File: src/rtl/sevenseg_pkg.sv
// Shared digit type, segment codes and elaboration helpers for the seven-segment scan controller.
package sevenseg_pkg;

  typedef logic [3:0] digit_t;

  // Active-high segment patterns, bit 6 = g down to bit 0 = a
  localparam logic [6:0] SEG_BLANK = 7'b0000000;
  localparam logic [6:0] SEG_DASH  = 7'b1000000;

  function automatic logic [6:0] seg_encode(input digit_t d);
    logic [6:0] s;
    case (d)
      4'h0:    s = 7'h3F;
      4'h1:    s = 7'h06;
      4'h2:    s = 7'h5B;
      4'h3:    s = 7'h4F;
      4'h4:    s = 7'h66;
      4'h5:    s = 7'h6D;
      4'h6:    s = 7'h7D;
      4'h7:    s = 7'h07;
      4'h8:    s = 7'h7F;
      4'h9:    s = 7'h6F;
      4'hA:    s = 7'h77;
      4'hB:    s = 7'h7C;
      4'hC:    s = 7'h39;
      4'hD:    s = 7'h5E;
      4'hE:    s = 7'h79;
      4'hF:    s = 7'h71;
      default: s = SEG_DASH;
    endcase
    return s;
  endfunction

  function automatic logic [63:0] pow10(input int unsigned n);
    logic [63:0] p;
    p = 64'd1;
    for (int unsigned i = 0; i < n; i++) begin
      p = p * 64'd10;
    end
    return p;
  endfunction

endpackage

File: src/rtl/bin2bcd_seq.sv
// Sequential double-dabble converter: one shift-add-3 step per cycle for W cycles.
// done_o and bcd_o present the final step's result combinationally so the caller can capture it on the edge busy falls.
module bin2bcd_seq #(
  parameter int W = 16
) (
  input  logic         clk,
  input  logic         reset,
  input  logic         start_i,
  input  logic [W-1:0] bin_i,
  output logic         busy_o,
  output logic         done_o,
  output logic [W-1:0] bcd_o
);

  localparam int CW = $clog2(W);
  localparam logic [CW-1:0] LAST = CW'(W - 1);

  logic          busy_q, busy_d;
  logic [CW-1:0] cnt_q, cnt_d;
  logic [W-1:0]  bin_q, bin_d;
  logic [W-1:0]  bcd_q, bcd_d;
  logic [W-1:0]  adj_s;
  logic [W-1:0]  step_bcd_s;

  function automatic logic [W-1:0] add3(input logic [W-1:0] b);
    logic [W-1:0] r;
    r = b;
    for (int i = 0; i < W / 4; i++) begin
      r[4*i +: 4] = (b[4*i +: 4] >= 4'd5) ? (b[4*i +: 4] + 4'd3) : b[4*i +: 4];
    end
    return r;
  endfunction

  // One conversion step and the handshake outputs
  always_comb begin
    adj_s      = add3(bcd_q);
    step_bcd_s = {adj_s[W-2:0], bin_q[W-1]};
    done_o     = busy_q && (cnt_q == LAST);
    bcd_o      = step_bcd_s;
    busy_o     = busy_q;
  end

  // Next-state: start, step, or hold
  always_comb begin
    busy_d = busy_q;
    cnt_d  = cnt_q;
    bin_d  = bin_q;
    bcd_d  = bcd_q;
    if (start_i && !busy_q) begin
      busy_d = 1'b1;
      cnt_d  = {CW{1'b0}};
      bin_d  = bin_i;
      bcd_d  = {W{1'b0}};
    end else if (busy_q) begin
      bin_d  = {bin_q[W-2:0], 1'b0};
      bcd_d  = step_bcd_s;
      cnt_d  = cnt_q + CW'(1);
      busy_d = (cnt_q != LAST);
    end else begin
      busy_d = 1'b0;
    end
  end

  // State registers
  always_ff @(posedge clk) begin
    if (reset) begin
      busy_q <= 1'b0;
      cnt_q  <= {CW{1'b0}};
      bin_q  <= {W{1'b0}};
      bcd_q  <= {W{1'b0}};
    end else begin
      busy_q <= busy_d;
      cnt_q  <= cnt_d;
      bin_q  <= bin_d;
      bcd_q  <= bcd_d;
    end
  end

endmodule

File: src/rtl/sevenseg_scan_ctrl.sv
// N-digit multiplexed seven-segment driver with hex/decimal display, leading-zero blanking and live dp.
// Defining SEVENSEG_BRIGHTNESS_EN adds a 4-bit brightness input that gates the duty cycle of each digit slot.
module sevenseg_scan_ctrl
  import sevenseg_pkg::*;
#(
  parameter int NUM_DIGITS  = 4,
  parameter int REFRESH_DIV = 131072,
  parameter int ACTIVE_LOW  = 1
) (
  input  logic                    clk,
  input  logic                    reset,
  input  logic [4*NUM_DIGITS-1:0] value,
  input  logic                    load,
  input  logic                    mode,
  input  logic                    blank_lz,
  input  logic [NUM_DIGITS-1:0]   dp_in,
`ifdef SEVENSEG_BRIGHTNESS_EN
  input  logic [3:0]              brightness,
`endif
  output logic                    busy,
  output logic [NUM_DIGITS-1:0]   an,
  output logic [7:0]              seg
);

  localparam int VW = 4 * NUM_DIGITS;
  localparam int PW = $clog2(REFRESH_DIV);
  localparam int IW = $clog2(NUM_DIGITS);
  localparam logic [PW-1:0] PS_LAST  = PW'(REFRESH_DIV - 1);
  localparam logic [IW-1:0] IDX_LAST = IW'(NUM_DIGITS - 1);
  localparam logic [63:0]   DEC_LIMIT = pow10(NUM_DIGITS) - 64'd1;
  localparam logic [NUM_DIGITS-1:0] AN_OFF =
    (ACTIVE_LOW != 0) ? {NUM_DIGITS{1'b1}} : {NUM_DIGITS{1'b0}};
  localparam logic [7:0] SEG_OFF = (ACTIVE_LOW != 0) ? 8'hFF : 8'h00;

  logic [PW-1:0]         presc_q, presc_d;
  logic [IW-1:0]         idx_q, idx_d;
  logic [VW-1:0]         disp_q, disp_d;
  logic                  dash_q, dash_d;
  logic                  blank_q, blank_d;
  logic                  mode_q, mode_d;
  logic                  ovf_q, ovf_d;
  logic [NUM_DIGITS-1:0] an_q, an_d;
  logic [7:0]            seg_q, seg_d;

  logic                  conv_busy_s;
  logic                  conv_done_s;
  logic [VW-1:0]         conv_bcd_s;
  logic                  accept_s;
  logic                  conv_start_s;
  logic                  on_s;
  logic                  zero_run_s;
  logic                  lz_s;
  logic                  cur_dp_s;
  digit_t                cur_digit_s;
  logic [6:0]            seg7_s;
  logic [NUM_DIGITS-1:0] an_hi_s;
  logic [7:0]            seg_hi_s;

  assign accept_s     = load && !conv_busy_s;
  assign conv_start_s = accept_s && mode;
  assign busy         = conv_busy_s;
  assign an           = an_q;
  assign seg          = seg_q;

  bin2bcd_seq #(
    .W (VW)
  ) u_bin2bcd (
    .clk     (clk),
    .reset   (reset),
    .start_i (conv_start_s),
    .bin_i   (value),
    .busy_o  (conv_busy_s),
    .done_o  (conv_done_s),
    .bcd_o   (conv_bcd_s)
  );

  // Refresh prescaler and digit index
  always_comb begin
    presc_d = presc_q;
    idx_d   = idx_q;
    if (presc_q == PS_LAST) begin
      presc_d = {PW{1'b0}};
      idx_d   = (idx_q == IDX_LAST) ? {IW{1'b0}} : (idx_q + IW'(1));
    end else begin
      presc_d = presc_q + PW'(1);
    end
  end

  // Load capture and conversion result; a load during conversion is dropped
  always_comb begin
    disp_d  = disp_q;
    dash_d  = dash_q;
    blank_d = blank_q;
    mode_d  = mode_q;
    ovf_d   = ovf_q;
    if (accept_s) begin
      mode_d  = mode;
      blank_d = blank_lz;
      if (!mode) begin
        disp_d = value;
        dash_d = 1'b0;
      end else begin
        ovf_d = ({{(64-VW){1'b0}}, value} > DEC_LIMIT);
      end
    end else if (conv_done_s && mode_q) begin
      disp_d = conv_bcd_s;
      dash_d = ovf_q;
    end else begin
      disp_d = disp_q;
    end
  end

  // Current digit, its dp, and whether it lies in the leading-zero run
  always_comb begin
    zero_run_s  = 1'b1;
    lz_s        = 1'b0;
    cur_dp_s    = 1'b0;
    cur_digit_s = 4'h0;
    for (int i = NUM_DIGITS - 1; i >= 0; i--) begin
      zero_run_s  = zero_run_s && (disp_q[4*i +: 4] == 4'h0);
      cur_digit_s = (idx_q == IW'(i)) ? disp_q[4*i +: 4] : cur_digit_s;
      cur_dp_s    = (idx_q == IW'(i)) ? dp_in[i] : cur_dp_s;
      lz_s        = (idx_q == IW'(i)) ? (zero_run_s && (i != 0)) : lz_s;
    end
  end

`ifdef SEVENSEG_BRIGHTNESS_EN
  logic [3:0]  bright_q, bright_d;
  logic [3:0]  duty_s;
  logic [63:0] thr_s;

  // Duty level is taken from the live input in a slot's first cycle and held for the rest
  always_comb begin
    duty_s   = (presc_q == {PW{1'b0}}) ? brightness : bright_q;
    bright_d = duty_s;
    thr_s    = ((64'(duty_s) + 64'd1) * 64'(REFRESH_DIV)) / 64'd16;
    on_s     = (64'(presc_q) < thr_s);
  end

  // Brightness hold register
  always_ff @(posedge clk) begin
    if (reset) begin
      bright_q <= 4'hF;
    end else begin
      bright_q <= bright_d;
    end
  end
`else
  assign on_s = 1'b1;
`endif

  // Segment/anode pattern for the current slot, then output polarity
  always_comb begin
    if (dash_q) begin
      seg7_s = SEG_DASH;
    end else if (blank_q && lz_s) begin
      seg7_s = SEG_BLANK;
    end else begin
      seg7_s = seg_encode(cur_digit_s);
    end
    if (on_s) begin
      an_hi_s  = NUM_DIGITS'(1) << idx_q;
      seg_hi_s = {cur_dp_s, seg7_s};
    end else begin
      an_hi_s  = {NUM_DIGITS{1'b0}};
      seg_hi_s = 8'h00;
    end
    if (ACTIVE_LOW != 0) begin
      an_d  = ~an_hi_s;
      seg_d = ~seg_hi_s;
    end else begin
      an_d  = an_hi_s;
      seg_d = seg_hi_s;
    end
  end

  // State and output registers
  always_ff @(posedge clk) begin
    if (reset) begin
      presc_q <= {PW{1'b0}};
      idx_q   <= {IW{1'b0}};
      disp_q  <= {VW{1'b0}};
      dash_q  <= 1'b0;
      blank_q <= 1'b0;
      mode_q  <= 1'b0;
      ovf_q   <= 1'b0;
      an_q    <= AN_OFF;
      seg_q   <= SEG_OFF;
    end else begin
      presc_q <= presc_d;
      idx_q   <= idx_d;
      disp_q  <= disp_d;
      dash_q  <= dash_d;
      blank_q <= blank_d;
      mode_q  <= mode_d;
      ovf_q   <= ovf_d;
      an_q    <= an_d;
      seg_q   <= seg_d;
    end
  end

endmodule

File: config.mk
export PLATFORM = asap7
export DESIGN_NAME = sevenseg_scan_ctrl
export DESIGN_NICKNAME = d
export VERILOG_FILES = /design/src/rtl/sevenseg_pkg.sv /design/src/rtl/bin2bcd_seq.sv /design/src/rtl/sevenseg_scan_ctrl.sv
export SDC_FILE = /design/constraint.sdc
export NUM_CORES = 1
export LEC_CHECK = 0
export ABC_AREA = 1
export BUFFER_PORTS_ARGS = -buffer_cell BUFx2_ASAP7_75t_R
export CELL_PAD_IN_SITES_DETAIL_PLACEMENT = 0
export CELL_PAD_IN_SITES_GLOBAL_PLACEMENT = 2
export CORE_MARGIN = 1
export CORE_UTILIZATION = 44
export CORNER = TC
export CTS_BUF_LIST = BUFx8_ASAP7_75t_R
export CTS_CLUSTER_SIZE = 16
export DETAILED_ROUTE_END_ITERATION = 8
export HOLD_SLACK_MARGIN = 2.0
export PLACE_DENSITY = 0.95
export SLEW_MARGIN = 20
export SYNTH_ARGS = -nofsm -noshare
export SYNTH_HDL_FRONTEND = slang
export SYNTH_SLANG_ARGS = --single-unit
File: constraint.sdc
# times in ps, capacitances in fF
create_clock -name clk -period 440 [get_ports clk]
set_clock_uncertainty 5 [all_clocks]
set_input_delay 66 -clock clk [delete_from_list [all_inputs] [get_ports clk]]
set_output_delay 66 -clock clk [all_outputs]
set_load 10 [all_outputs]
==> flow_metrics.env, run 1 <==
export IMPL_setup_viol=0
export IMPL_grt_total_usage_pct=7.24
export IMPL_startpoint_type="register"
export IMPL_antenna_cells=0
export IMPL_synth_main_ff_cell="DFFHQNx1"
export IMPL_grt_max_degree=33
export IMPL_fmax_ghz=2.83
export IMPL_combPwrFrac_pct=19.6
export IMPL_hpwl_um=936
export IMPL_drive_gt1_share_pct=29.6
export IMPL_hold_viol_final=0
export IMPL_synth_top_cell_area_share_pct=36.9
export IMPL_synth_nets=587
export IMPL_first_pass_iters=3
export IMPL_report_final_slew_viol_count=0
export IMPL_fp_dieH_um=14.6
export IMPL_period_minus_slack_ps=353
export IMPL_cpMostUsedCell="NOR2x1"
export IMPL_swShare_pct=29.1
export IMPL_grt_pass1_wl_mm=2.00
export IMPL_criticalPathCategory="register to register"
export IMPL_yosysWarningCount=1
export IMPL_path_cells="BUFx3 > AND3x1 > NOR2x1 > INVx1 > NOR2x1 > OA21x2"
export IMPL_io_pins=38
export IMPL_max_stage_delay_ps=68
export IMPL_dieArea_um2=213
export IMPL_ant_nets=0
export IMPL_num_rows=46
export IMPL_worst_slew_pin_slew_ps=178
export IMPL_tritoncts="built"
export IMPL_p_int_uw=376
export IMPL_routed_wl_mm=1.20
export IMPL_end_kind="register"
export IMPL_worst_hold_path_type="primary input to register"
export IMPL_worstPathRequired_ps=486
export IMPL_fp_dieW_um=14.6
export IMPL_relSlewSlack_pct=44.3
export IMPL_avgSynthCellArea_um2=0.124
export IMPL_async_flop_share_pct=0
export IMPL_num_vias=4521
export IMPL_tns_ps=0
export IMPL_yosysSeqAreaShare_pct=36.9
export IMPL_cts_root_buf="BUFx8"
export IMPL_portBuffers=37
export IMPL_hold_buffers=0
export IMPL_cts_buffers=9
export IMPL_clock_sinks=88
export IMPL_seqPwrFrac_pct=49.1
export IMPL_r2r_slack_ps=87
export IMPL_holdWs_ps=30.6
export IMPL_h_tree_depth=3
export IMPL_synth_cell_types=34
export IMPL_cpLargestDelayFamily="simple AND/OR/NAND/NOR gates"
export IMPL_r2r_worst_path_cells=6
export IMPL_cts_resized=0
export IMPL_nets=617
export IMPL_grt_pass1_vias=4326
export IMPL_p_sw_uw=154
export IMPL_whs_endpoint="blank_q$_SDFFE_PP0P_"
export IMPL_crit_buf_inv=2
export IMPL_synthTopCellsByArea="DFFHQNx1 37%, OA21x2 9.1%, NOR2x1 6.8%"
export IMPL_drt_iter0_drc=86
export IMPL_grt_ovfl_total=0
export IMPL_drc=0
export IMPL_via_per_inst=6.56
export IMPL_hold_start="blank_lz"
export IMPL_core_um2=156
export IMPL_clk_latency_ps=56
export IMPL_power_density_nw_per_um2=7010
export IMPL_path_max_fanout=20
export IMPL_synth_cells=562
export IMPL_power_leakage_nw=65.7
export IMPL_nFillCells=794
export IMPL_worst_path_max_delay_cell="DFFHQNx1"
export IMPL_peakVddDrop_v=0.00211
export IMPL_clkPwrFrac_pct=31.3
export IMPL_post_cts_setup_buffers=0
export IMPL_syn_area_um2=69.6
export IMPL_area_growth_pct=8.69
export IMPL_synthTopCellsByCount="92 x INVx1, 88 x DFFHQNx1, 62 x OA21x2"
export IMPL_yosys_area_top_type="DFFHQNx1"
export IMPL_gpl_final_weighted_congestion=0.552
export IMPL_status="completed"
export IMPL_ys_seq_elements=88
export IMPL_hold_path_cell_count=2
export IMPL_yosysMostFrequentCell="INVx1"
export IMPL_r2r_start="u_bin2bcd.busy_o$_SDFF_PP0_"
export IMPL_cts_path_max_buffers=2
export IMPL_wl_per_cell_um=1.75
export IMPL_fin_crit_sh_pct=80.2
export IMPL_cap_violations=0
export IMPL_critical_path_arrival_ps=398
export IMPL_rsz0062_at_grt="false"
export IMPL_initial_utilization_pct=44.7
export IMPL_r2r_end="u_bin2bcd.bin_q[5]$_SDFFE_PP0P_"
export IMPL_path_clk_slew_ps=17
## cells in the final DEF, fill, tap and decap left out, types with 5 or more instances in the layout
| master | n |
|---|---|
| BUFx2 | 37 |
| AND3x1 | 15 |
| BUFx3 | 5 |
| OAI21x1 | 31 |
| XOR2x2 | 13 |
| AND2x2 | 21 |
| NOR2x1 | 54 |
| AO32x1 | 9 |
| DFFHQNx1 | 88 |
| NAND3x1 | 5 |
| OA21x2 | 62 |
| INVx2 | 6 |
| BUFx8 | 10 |
| INVx1 | 93 |
| NAND2x1 | 34 |
| AOI21x1 | 36 |
| AO21x1 | 31 |
## state kept, by name, indices dropped and copies added, names as in the netlist
| name | flops |
|---|---|
| seg | 8 |
| ovf_q | 1 |
| presc_q | 17 |
| mode_q | 1 |
| u_bin2bcd.cnt_q | 4 |
| an | 4 |
| u_bin2bcd.busy_o | 1 |
| dash_q | 1 |
| idx_q | 2 |
| u_bin2bcd.bin_q | 16 |
| blank_q | 1 |
| disp_q | 16 |
| u_bin2bcd.bcd_q | 16 |
## worst reg2reg max path: stages, from the launching register on
cell,delay [ps]
DFFHQNx1,68
BUFx3,48
AND3x1,65
NOR2x1,52
INVx1,61
NOR2x1,22
OA21x2,28
## layout make-up
class                           count  area [um^2]  share of cell area [%]
Clock buffer                       10         1.75                    2.31
Clock inverter                      6        0.423                   0.559
Inverter                           98         4.40                    5.82
Multi-Input combinational cell    352         37.5                    49.5
Sequential cell                    88         25.7                    33.9
Tap cell                           92         2.68                    3.55
Timing Repair Buffer               43         3.28                    4.34
## metal layers
metal / vias up / GRT usage (%) / routed length [um]
M1: 1878 / - / -
M5: 0 / 1.29 / 21
M3: 162 / 14.3 / 585
M7: - / 0 / 0
M6: 0 / 0 / 0
M4: 20 / 2.84 / 84
M2: 2461 / 16.8 / 511
## kinds of logic (layout without fill, tap and decap cells)
kind of cell	count (synthesis)	count (layout)	synth area share, %
AOI/OAI and AO/OA	180	180	28.0
and+or+nand+nor	155	155	21.9
buffers and inverters	122	157	9.32
DFF	88	88	36.9
xor gates and xnor gates	17	17	3.92
## power by group through the flow
stage | Sequential, mW | Combinational [mW] | Clock (mW)
floorplan | 0.268 | 0.0904 | 0
global route | 0.261 | 0.109 | 0.176
global placement | 0.269 | 0.103 | 0
detailed placement | 0.269 | 0.104 | 0
CTS | 0.261 | 0.104 | 0.168
finish | 0.261 | 0.104 | 0.166
## how the worst max path moves through the flow
stage	from	endpoint	slack, ps	cells past startpoint
2_1_floorplan	presc_q[0]$_SDFF_PP0_	presc_q[16]$_SDFF_PP0_	142	9
3_3_place_gp	u_bin2bcd.busy_o$_SDFF_PP0_	u_bin2bcd.bcd_q[9]$_SDFFE_PP0P_	96	6
3_5_place_dp	u_bin2bcd.busy_o$_SDFF_PP0_	u_bin2bcd.busy_o$_SDFF_PP0_	93	5
4_1_cts	u_bin2bcd.busy_o$_SDFF_PP0_	u_bin2bcd.bin_q[5]$_SDFFE_PP0P_	89	6
5_1_grt	u_bin2bcd.busy_o$_SDFF_PP0_	u_bin2bcd.bin_q[5]$_SDFFE_PP0P_	72	6
6_report	u_bin2bcd.busy_o$_SDFF_PP0_	u_bin2bcd.bin_q[5]$_SDFFE_PP0P_	87	6
## stage by stage
stage	power [mW]	cells	worst slack (ps)	area [um^2]	utilization [%]
final	0.531	689	87.1	75.7	48.6
after floorplan	0.358	562	142	69.6	-
after global placement	0.372	673	96.0	73.5	47.2
after CTS	0.533	689	89.0	75.7	48.6
after global routing	0.545	689	71.8	75.7	48.6
after detailed placement	0.373	673	93.0	73.5	47.2
(Power assumes the default switching activity.)
==> inputs of run 2 (changes only) <==
--- a/config.mk
+++ b/config.mk
@@ -10,7 +10,7 @@
 export CELL_PAD_IN_SITES_DETAIL_PLACEMENT = 0
 export CELL_PAD_IN_SITES_GLOBAL_PLACEMENT = 2
 export CORE_MARGIN = 1
-export CORE_UTILIZATION = 44
+export CORE_UTILIZATION = 41
 export CORNER = TC
 export CTS_BUF_LIST = BUFx8_ASAP7_75t_R
 export CTS_CLUSTER_SIZE = 16
==> constraint.sdc (replaced) <==
# times in ps, capacitances in fF
create_clock -name clk -period 357 [get_ports clk]
set_clock_uncertainty 5 [all_clocks]
set_input_delay 53.55 -clock clk [delete_from_list [all_inputs] [get_ports clk]]
set_output_delay 53.55 -clock clk [all_outputs]
set_load 10 [all_outputs]
==> run 2 against run 1 <==
Against the previous run:
- wire length up 4.1%
- worst setup slack got worse by 52 ps
- clock power up 25%
- total power rose by 24%
- register-to-register slack got worse by 52 ps
- via count up 0.38%
- sequential cell count is the same
- sequential power increased by 23%
- critical path depth rose by 2
- critical path type unchanged
- critical endpoint is now seg[3]$_SDFF_PP1_
- largest cell class unchanged
- highest routed layer unchanged
==> flow_metrics.env, run 2 (same netlist as run 1, synthesis figures left out) <==
export IMPL_status="completed"
export IMPL_final_util_pct=46.5
export IMPL_peakVddDrop_v=0.00261
export IMPL_dp_worst_setup_slack_ps=33.5
export IMPL_final_cell_mix="93 x INVx1, 88 x DFFHQNx1, 62 x OA21x2, 54 x NOR2x1, 37 x BUFx2"
export IMPL_regMostFlops="presc_q"
export IMPL_grt_ovfl_total=0
export IMPL_holdWs_ps=17.8
export IMPL_io_pins=38
export IMPL_num_vias=4538
export IMPL_grt_pass1_wl_mm=2.03
export IMPL_tritoncts="built"
export IMPL_ant_nets=0
export IMPL_clock_sinks=88
export IMPL_hold_buffers=0
export IMPL_portBuffers=37
export IMPL_end_kind="register"
export IMPL_power_leakage_nw=66.7
export IMPL_power_density_nw_per_um2=8630
export IMPL_max_stage_delay_ps=93
export IMPL_cap_violations=0
export IMPL_area_growth_pct=9.78
export IMPL_period_minus_slack_ps=322
export IMPL_path_clk_slew_ps=18
export IMPL_worst_path_max_delay_cell="DFFHQNx1"
export IMPL_fin_crit_sh_pct=90.3
export IMPL_antenna_cells=0
export IMPL_worstPathRequired_ps=395
export IMPL_fp_dieW_um=15.0
export IMPL_nets=625
export IMPL_fin_ws_ps=34.7
export IMPL_routed_wl_mm=1.25
export IMPL_grt_busiest_layer="M2"
export IMPL_startpoint_type="register"
export IMPL_fp_dieH_um=15.0
export IMPL_dieArea_um2=226
export IMPL_use_m2_pct=16.4
export IMPL_report_final_slew_viol_count=0
export IMPL_num_rows=47
export IMPL_rsz0062_at_grt="false"
export IMPL_largest_reg_flops=17
export IMPL_clk_latency_ps=56
export IMPL_grt_pass1_vias=4308
export IMPL_h_tree_depth=3
export IMPL_final_common_cell="INVx1"
export IMPL_grt_use_m3_pct=13.3
export IMPL_nFillCells=834
export IMPL_cts_buffers=9
export IMPL_setup_viol=0
export IMPL_drt_iter0_drc=58
export IMPL_hold_viol_final=0
export IMPL_criticalPathCategory="register to register"
export IMPL_via_per_inst=6.49
export IMPL_worst_slew_pin_slew_ps=101
export IMPL_gpl_final_weighted_congestion=0.557
export IMPL_core_um2=164
export IMPL_path_cells="NOR2x1 > NAND2x1 > AND3x1 > NAND2x1 > NAND2x1 > INVx2 > AND2x2 > OAI21x1"
export IMPL_use_m4_pct=2.45
export IMPL_tns_ps=0
export IMPL_path_max_fanout=9
export IMPL_grt_max_degree=33
export IMPL_first_pass_iters=4
export IMPL_initial_utilization_pct=42.3
export IMPL_cts_root_buf="BUFx8"
export IMPL_total_power_uw=659
export IMPL_relSlewSlack_pct=68.4
export IMPL_drive_gt1_share_pct=30.6
export IMPL_critical_path_arrival_ps=360
export IMPL_cpMostUsedCell="NAND2x1"
export IMPL_wl_per_cell_um=1.79
export IMPL_post_cts_setup_buffers=0
export IMPL_cts_resized=0
export IMPL_grt_total_usage_pct=6.89
export IMPL_r2r_slack_ps=35
export IMPL_worst_hold_path_type="primary input to register"
export IMPL_drc=0
export IMPL_cts_path_max_buffers=2
export IMPL_fmax_ghz=3.10
export IMPL_hpwl_um=949
-- run 2: cell count changes in the layout (fill, tap and decap cells not counted), sizes merged --
| cell | before | now |
|---|---|---|
| BUF | 53 | 61 |
-- run 2: final cells by class --
cell class	count	area [um^2]	share of cell area (%)
Inverter	98	4.40	5.76
Clock inverter	6	0.423	0.553
Tap cell	94	2.74	3.59
Sequential cell	88	25.7	33.6
Clock buffer	10	1.75	2.29
Timing Repair Buffer	51	3.98	5.21
Multi-Input combinational cell	352	37.5	49.0
-- run 2: metal layers --
metal,wire length [um],share of wire [%]
M3,603,48
M7,0,0
M4,88,7.0
M2,533,43
M6,0,0
M5,27,2.2
-- run 2: where the power goes --
| part | switching [mW] | internal (mW) |
|---|---|---|
| Sequential | 0.00916 | 0.312 |
| Clock | 0.106 | 0.101 |
| Combinational | 0.0786 | 0.0521 |
| Total | 0.194 | 0.465 |
-- run 2: critical path: cells and delay by family, from the launching register on --
kind | cells | cell delay [ps]
flip-flops | 1 | 93
AO/OA/AOI/OAI | 1 | 11
AND/OR/NAND/NOR | 6 | 186
buffers and inverters | 1 | 13
-- run 2: metrics by stage --
step | instance area [um^2] | cells
after floorplan | 69.6 | 562
after global placement | 74.3 | 683
after detailed placement | 74.3 | 683
after CTS | 76.4 | 699
after global routing | 76.4 | 699
final | 76.4 | 699
-- run 2: final timing paths --
path,start,to,cells after the start
worst max-delay path,idx_q[1]$_SDFFE_PP0P_,seg[3]$_SDFF_PP1_,8
worst min-delay path,blank_lz,blank_q$_SDFFE_PP0P_,2
worst max register to register,idx_q[1]$_SDFFE_PP0P_,seg[3]$_SDFF_PP1_,8
worst min register to register,presc_q[11]$_SDFF_PP0_,presc_q[11]$_SDFF_PP0_,1
==> inputs of run 3 (changes only) <==
--- a/config.mk
+++ b/config.mk
@@ -16,6 +16,7 @@
 export CTS_CLUSTER_SIZE = 16
 export DETAILED_ROUTE_END_ITERATION = 8
 export HOLD_SLACK_MARGIN = 2.0
+export MAX_ROUTING_LAYER = M5
 export PLACE_DENSITY = 0.95
 export SLEW_MARGIN = 20
 export SYNTH_ARGS = -nofsm -noshare
==> constraint.sdc (replaced) <==
# times in ps, capacitances in fF
create_clock -name clk -period 335 [get_ports clk]
set_clock_uncertainty 5 [all_clocks]
set_input_delay 50.25 -clock clk [delete_from_list [all_inputs] [get_ports clk]]
set_output_delay 50.25 -clock clk [all_outputs]
set_load 10 [all_outputs]
==> run 3 against run 2 <==
Against the previous run:
- combinational power up 7%
- first-iteration DRC count rose by 57%
- sequential cell count did not move
- largest power group unchanged
- non-clock buffer count rose by 5
- wire length shrank 1.4%
- cell area rose by 0.72%
- clock-buffer cell count rose by 1
- final cell count up 0.72%
- die area unchanged
==> flow_metrics.env, run 3 (same netlist as run 1, synthesis figures left out) <==
export IMPL_dpl_cell_count=688
export IMPL_critPathLaunch="idx_q[0]$_SDFFE_PP0P_"
export IMPL_final_common_cell="INVx1"
export IMPL_r2r_start="idx_q[0]$_SDFFE_PP0P_"
export IMPL_report_final_slew_viol_count=0
export IMPL_grt_max_degree=33
export IMPL_h_tree_depth=3
export IMPL_grt_pass1_vias=4410
export IMPL_portBuffers=37
export IMPL_num_vias=4481
export IMPL_final_util_pct=46.8
export IMPL_end_kind="register"
export IMPL_path_clk_slew_ps=18
export IMPL_grt_ovfl_total=0
export IMPL_tritoncts="built"
export IMPL_post_cts_setup_buffers=0
export IMPL_fin_ws_ps=27.8
export IMPL_cts_resized=0
export IMPL_power_density_nw_per_um2=9220
export IMPL_grt_total_usage_pct=9.07
export IMPL_routed_wl_m4_um=86
export IMPL_hold_viol_final=0
export IMPL_crit_buf_inv=2
export IMPL_r2r_slack_ps=28
export IMPL_clock_sinks=88
export IMPL_first_pass_iters=4
export IMPL_cpMostUsedCell="NAND2x1"
export IMPL_cpLargestDelayFamily="simple AND/OR/NAND/NOR gates"
export IMPL_cts_root_buf="BUFx8"
export IMPL_wl_m3_um=601
export IMPL_rsz0062_at_grt="false"
export IMPL_cap_violations=0
export IMPL_drive_gt1_share_pct=31.3
export IMPL_ant_nets=0
export IMPL_drt_iter0_drc=91
export IMPL_period_minus_slack_ps=307
export IMPL_fin_cells=704
export IMPL_fmax_ghz=3.26
export IMPL_largest_reg_flops=17
export IMPL_fp_dieW_um=15.0
export IMPL_startpoint_type="register"
export IMPL_setup_viol=0
export IMPL_hpwl_um=957
export IMPL_tns_ps=0
export IMPL_path_max_fanout=6
export IMPL_worstPathRequired_ps=372
export IMPL_criticalPathCategory="register to register"
export IMPL_hold_buffers=0
export IMPL_path_cells="INVx3 > NOR2x1 > AOI22x1 > NAND2x2 > INVx2 > NAND2x1 > OA21x2 > NAND2x1 > NAND2x1"
export IMPL_fp_dieH_um=15.0
export IMPL_fin_crit_sh_pct=91.7
export IMPL_cts_buffers=9
export IMPL_peakVddDrop_v=0.00269
export IMPL_cts_path_max_buffers=2
export IMPL_initial_utilization_pct=42.3
export IMPL_worst_path_max_delay_cell="DFFHQNx1"
export IMPL_power_leakage_nw=67.6
export IMPL_nets=630
export IMPL_clk_latency_ps=55
export IMPL_io_pins=38
export IMPL_final_cell_mix="92 x INVx1, 88 x DFFHQNx1, 62 x OA21x2, 54 x NOR2x1, 37 x BUFx2"
export IMPL_status="completed"
export IMPL_drc=0
export IMPL_wirelength_m2_um=512
export IMPL_grt_pass1_wl_mm=2.04
export IMPL_critical_path_arrival_ps=344
export IMPL_dp_worst_setup_slack_ps=25.4
export IMPL_gpl_final_weighted_congestion=0.593
export IMPL_dieArea_um2=226
export IMPL_worst_hold_path_type="primary input to register"
export IMPL_area_growth_pct=10.6
export IMPL_regMostFlops="presc_q"
export IMPL_num_rows=47
export IMPL_relSlewSlack_pct=68.9
export IMPL_core_um2=164
export IMPL_worst_slew_pin_slew_ps=99.6
export IMPL_routed_wl_mm=1.23
export IMPL_hold_start="blank_lz"
export IMPL_max_stage_delay_ps=86
export IMPL_via_per_inst=6.37
export IMPL_antenna_cells=0
export IMPL_wl_per_cell_um=1.75
==> run 3: changes by cell type in the layout (fill, tap and decap cells not counted), sizes merged <==
| cell | delta |
|---|---|
| BUF | +6 |
| INV | -1 |
==> run 3: path summary, 6_finish.rpt <==
check / to / depth (start not counted)
max: seg[1]$_SDFF_PP1_ / 9
min reg2reg: presc_q[11]$_SDFF_PP0_ / 1
min: blank_q$_SDFFE_PP0P_ / 2
max reg2reg: seg[1]$_SDFF_PP1_ / 9
==> run 3: report_power, final <==
part | leakage (nW) | switching [mW] | total (mW) | internal [mW]
combinational | 45.1 | 0.0835 | 0.140 | 0.0562
sequential | 19.6 | 0.00993 | 0.343 | 0.333
clock | 3.01 | 0.111 | 0.228 | 0.117
total | 67.6 | 0.205 | 0.710 | 0.506
==> run 3: layer usage <==
layer | track usage, % | share of wire [%]
M2 | 15.9 | 41
M3 | 13.9 | 49
M4 | 2.17 | 7.0
M5 | 1.95 | 2.7
M6 | - | 0
M7 | - | 0
==> run 3: area by class of cell <==
class | instances | area (um^2)
Multi-Input combinational cell | 352 | 37.5
Clock buffer | 11 | 1.92
Inverter | 98 | 4.40
Timing Repair Buffer | 56 | 4.42
Sequential cell | 88 | 25.7
Clock inverter | 5 | 0.365
Tap cell | 94 | 2.74
Fill cell | 848 | 87.5
==> run 3: metrics by stage <==
stage	power [mW]	hold slack (ps)	area, um^2
2_1_floorplan	0.470	46.4	69.6
3_3_place_gp	0.492	47.5	74.7
3_5_place_dp	0.493	50.2	74.7
4_1_cts	0.714	13.7	77.0
5_1_grt	0.730	11.3	77.0
6_report	0.710	14.2	77.0
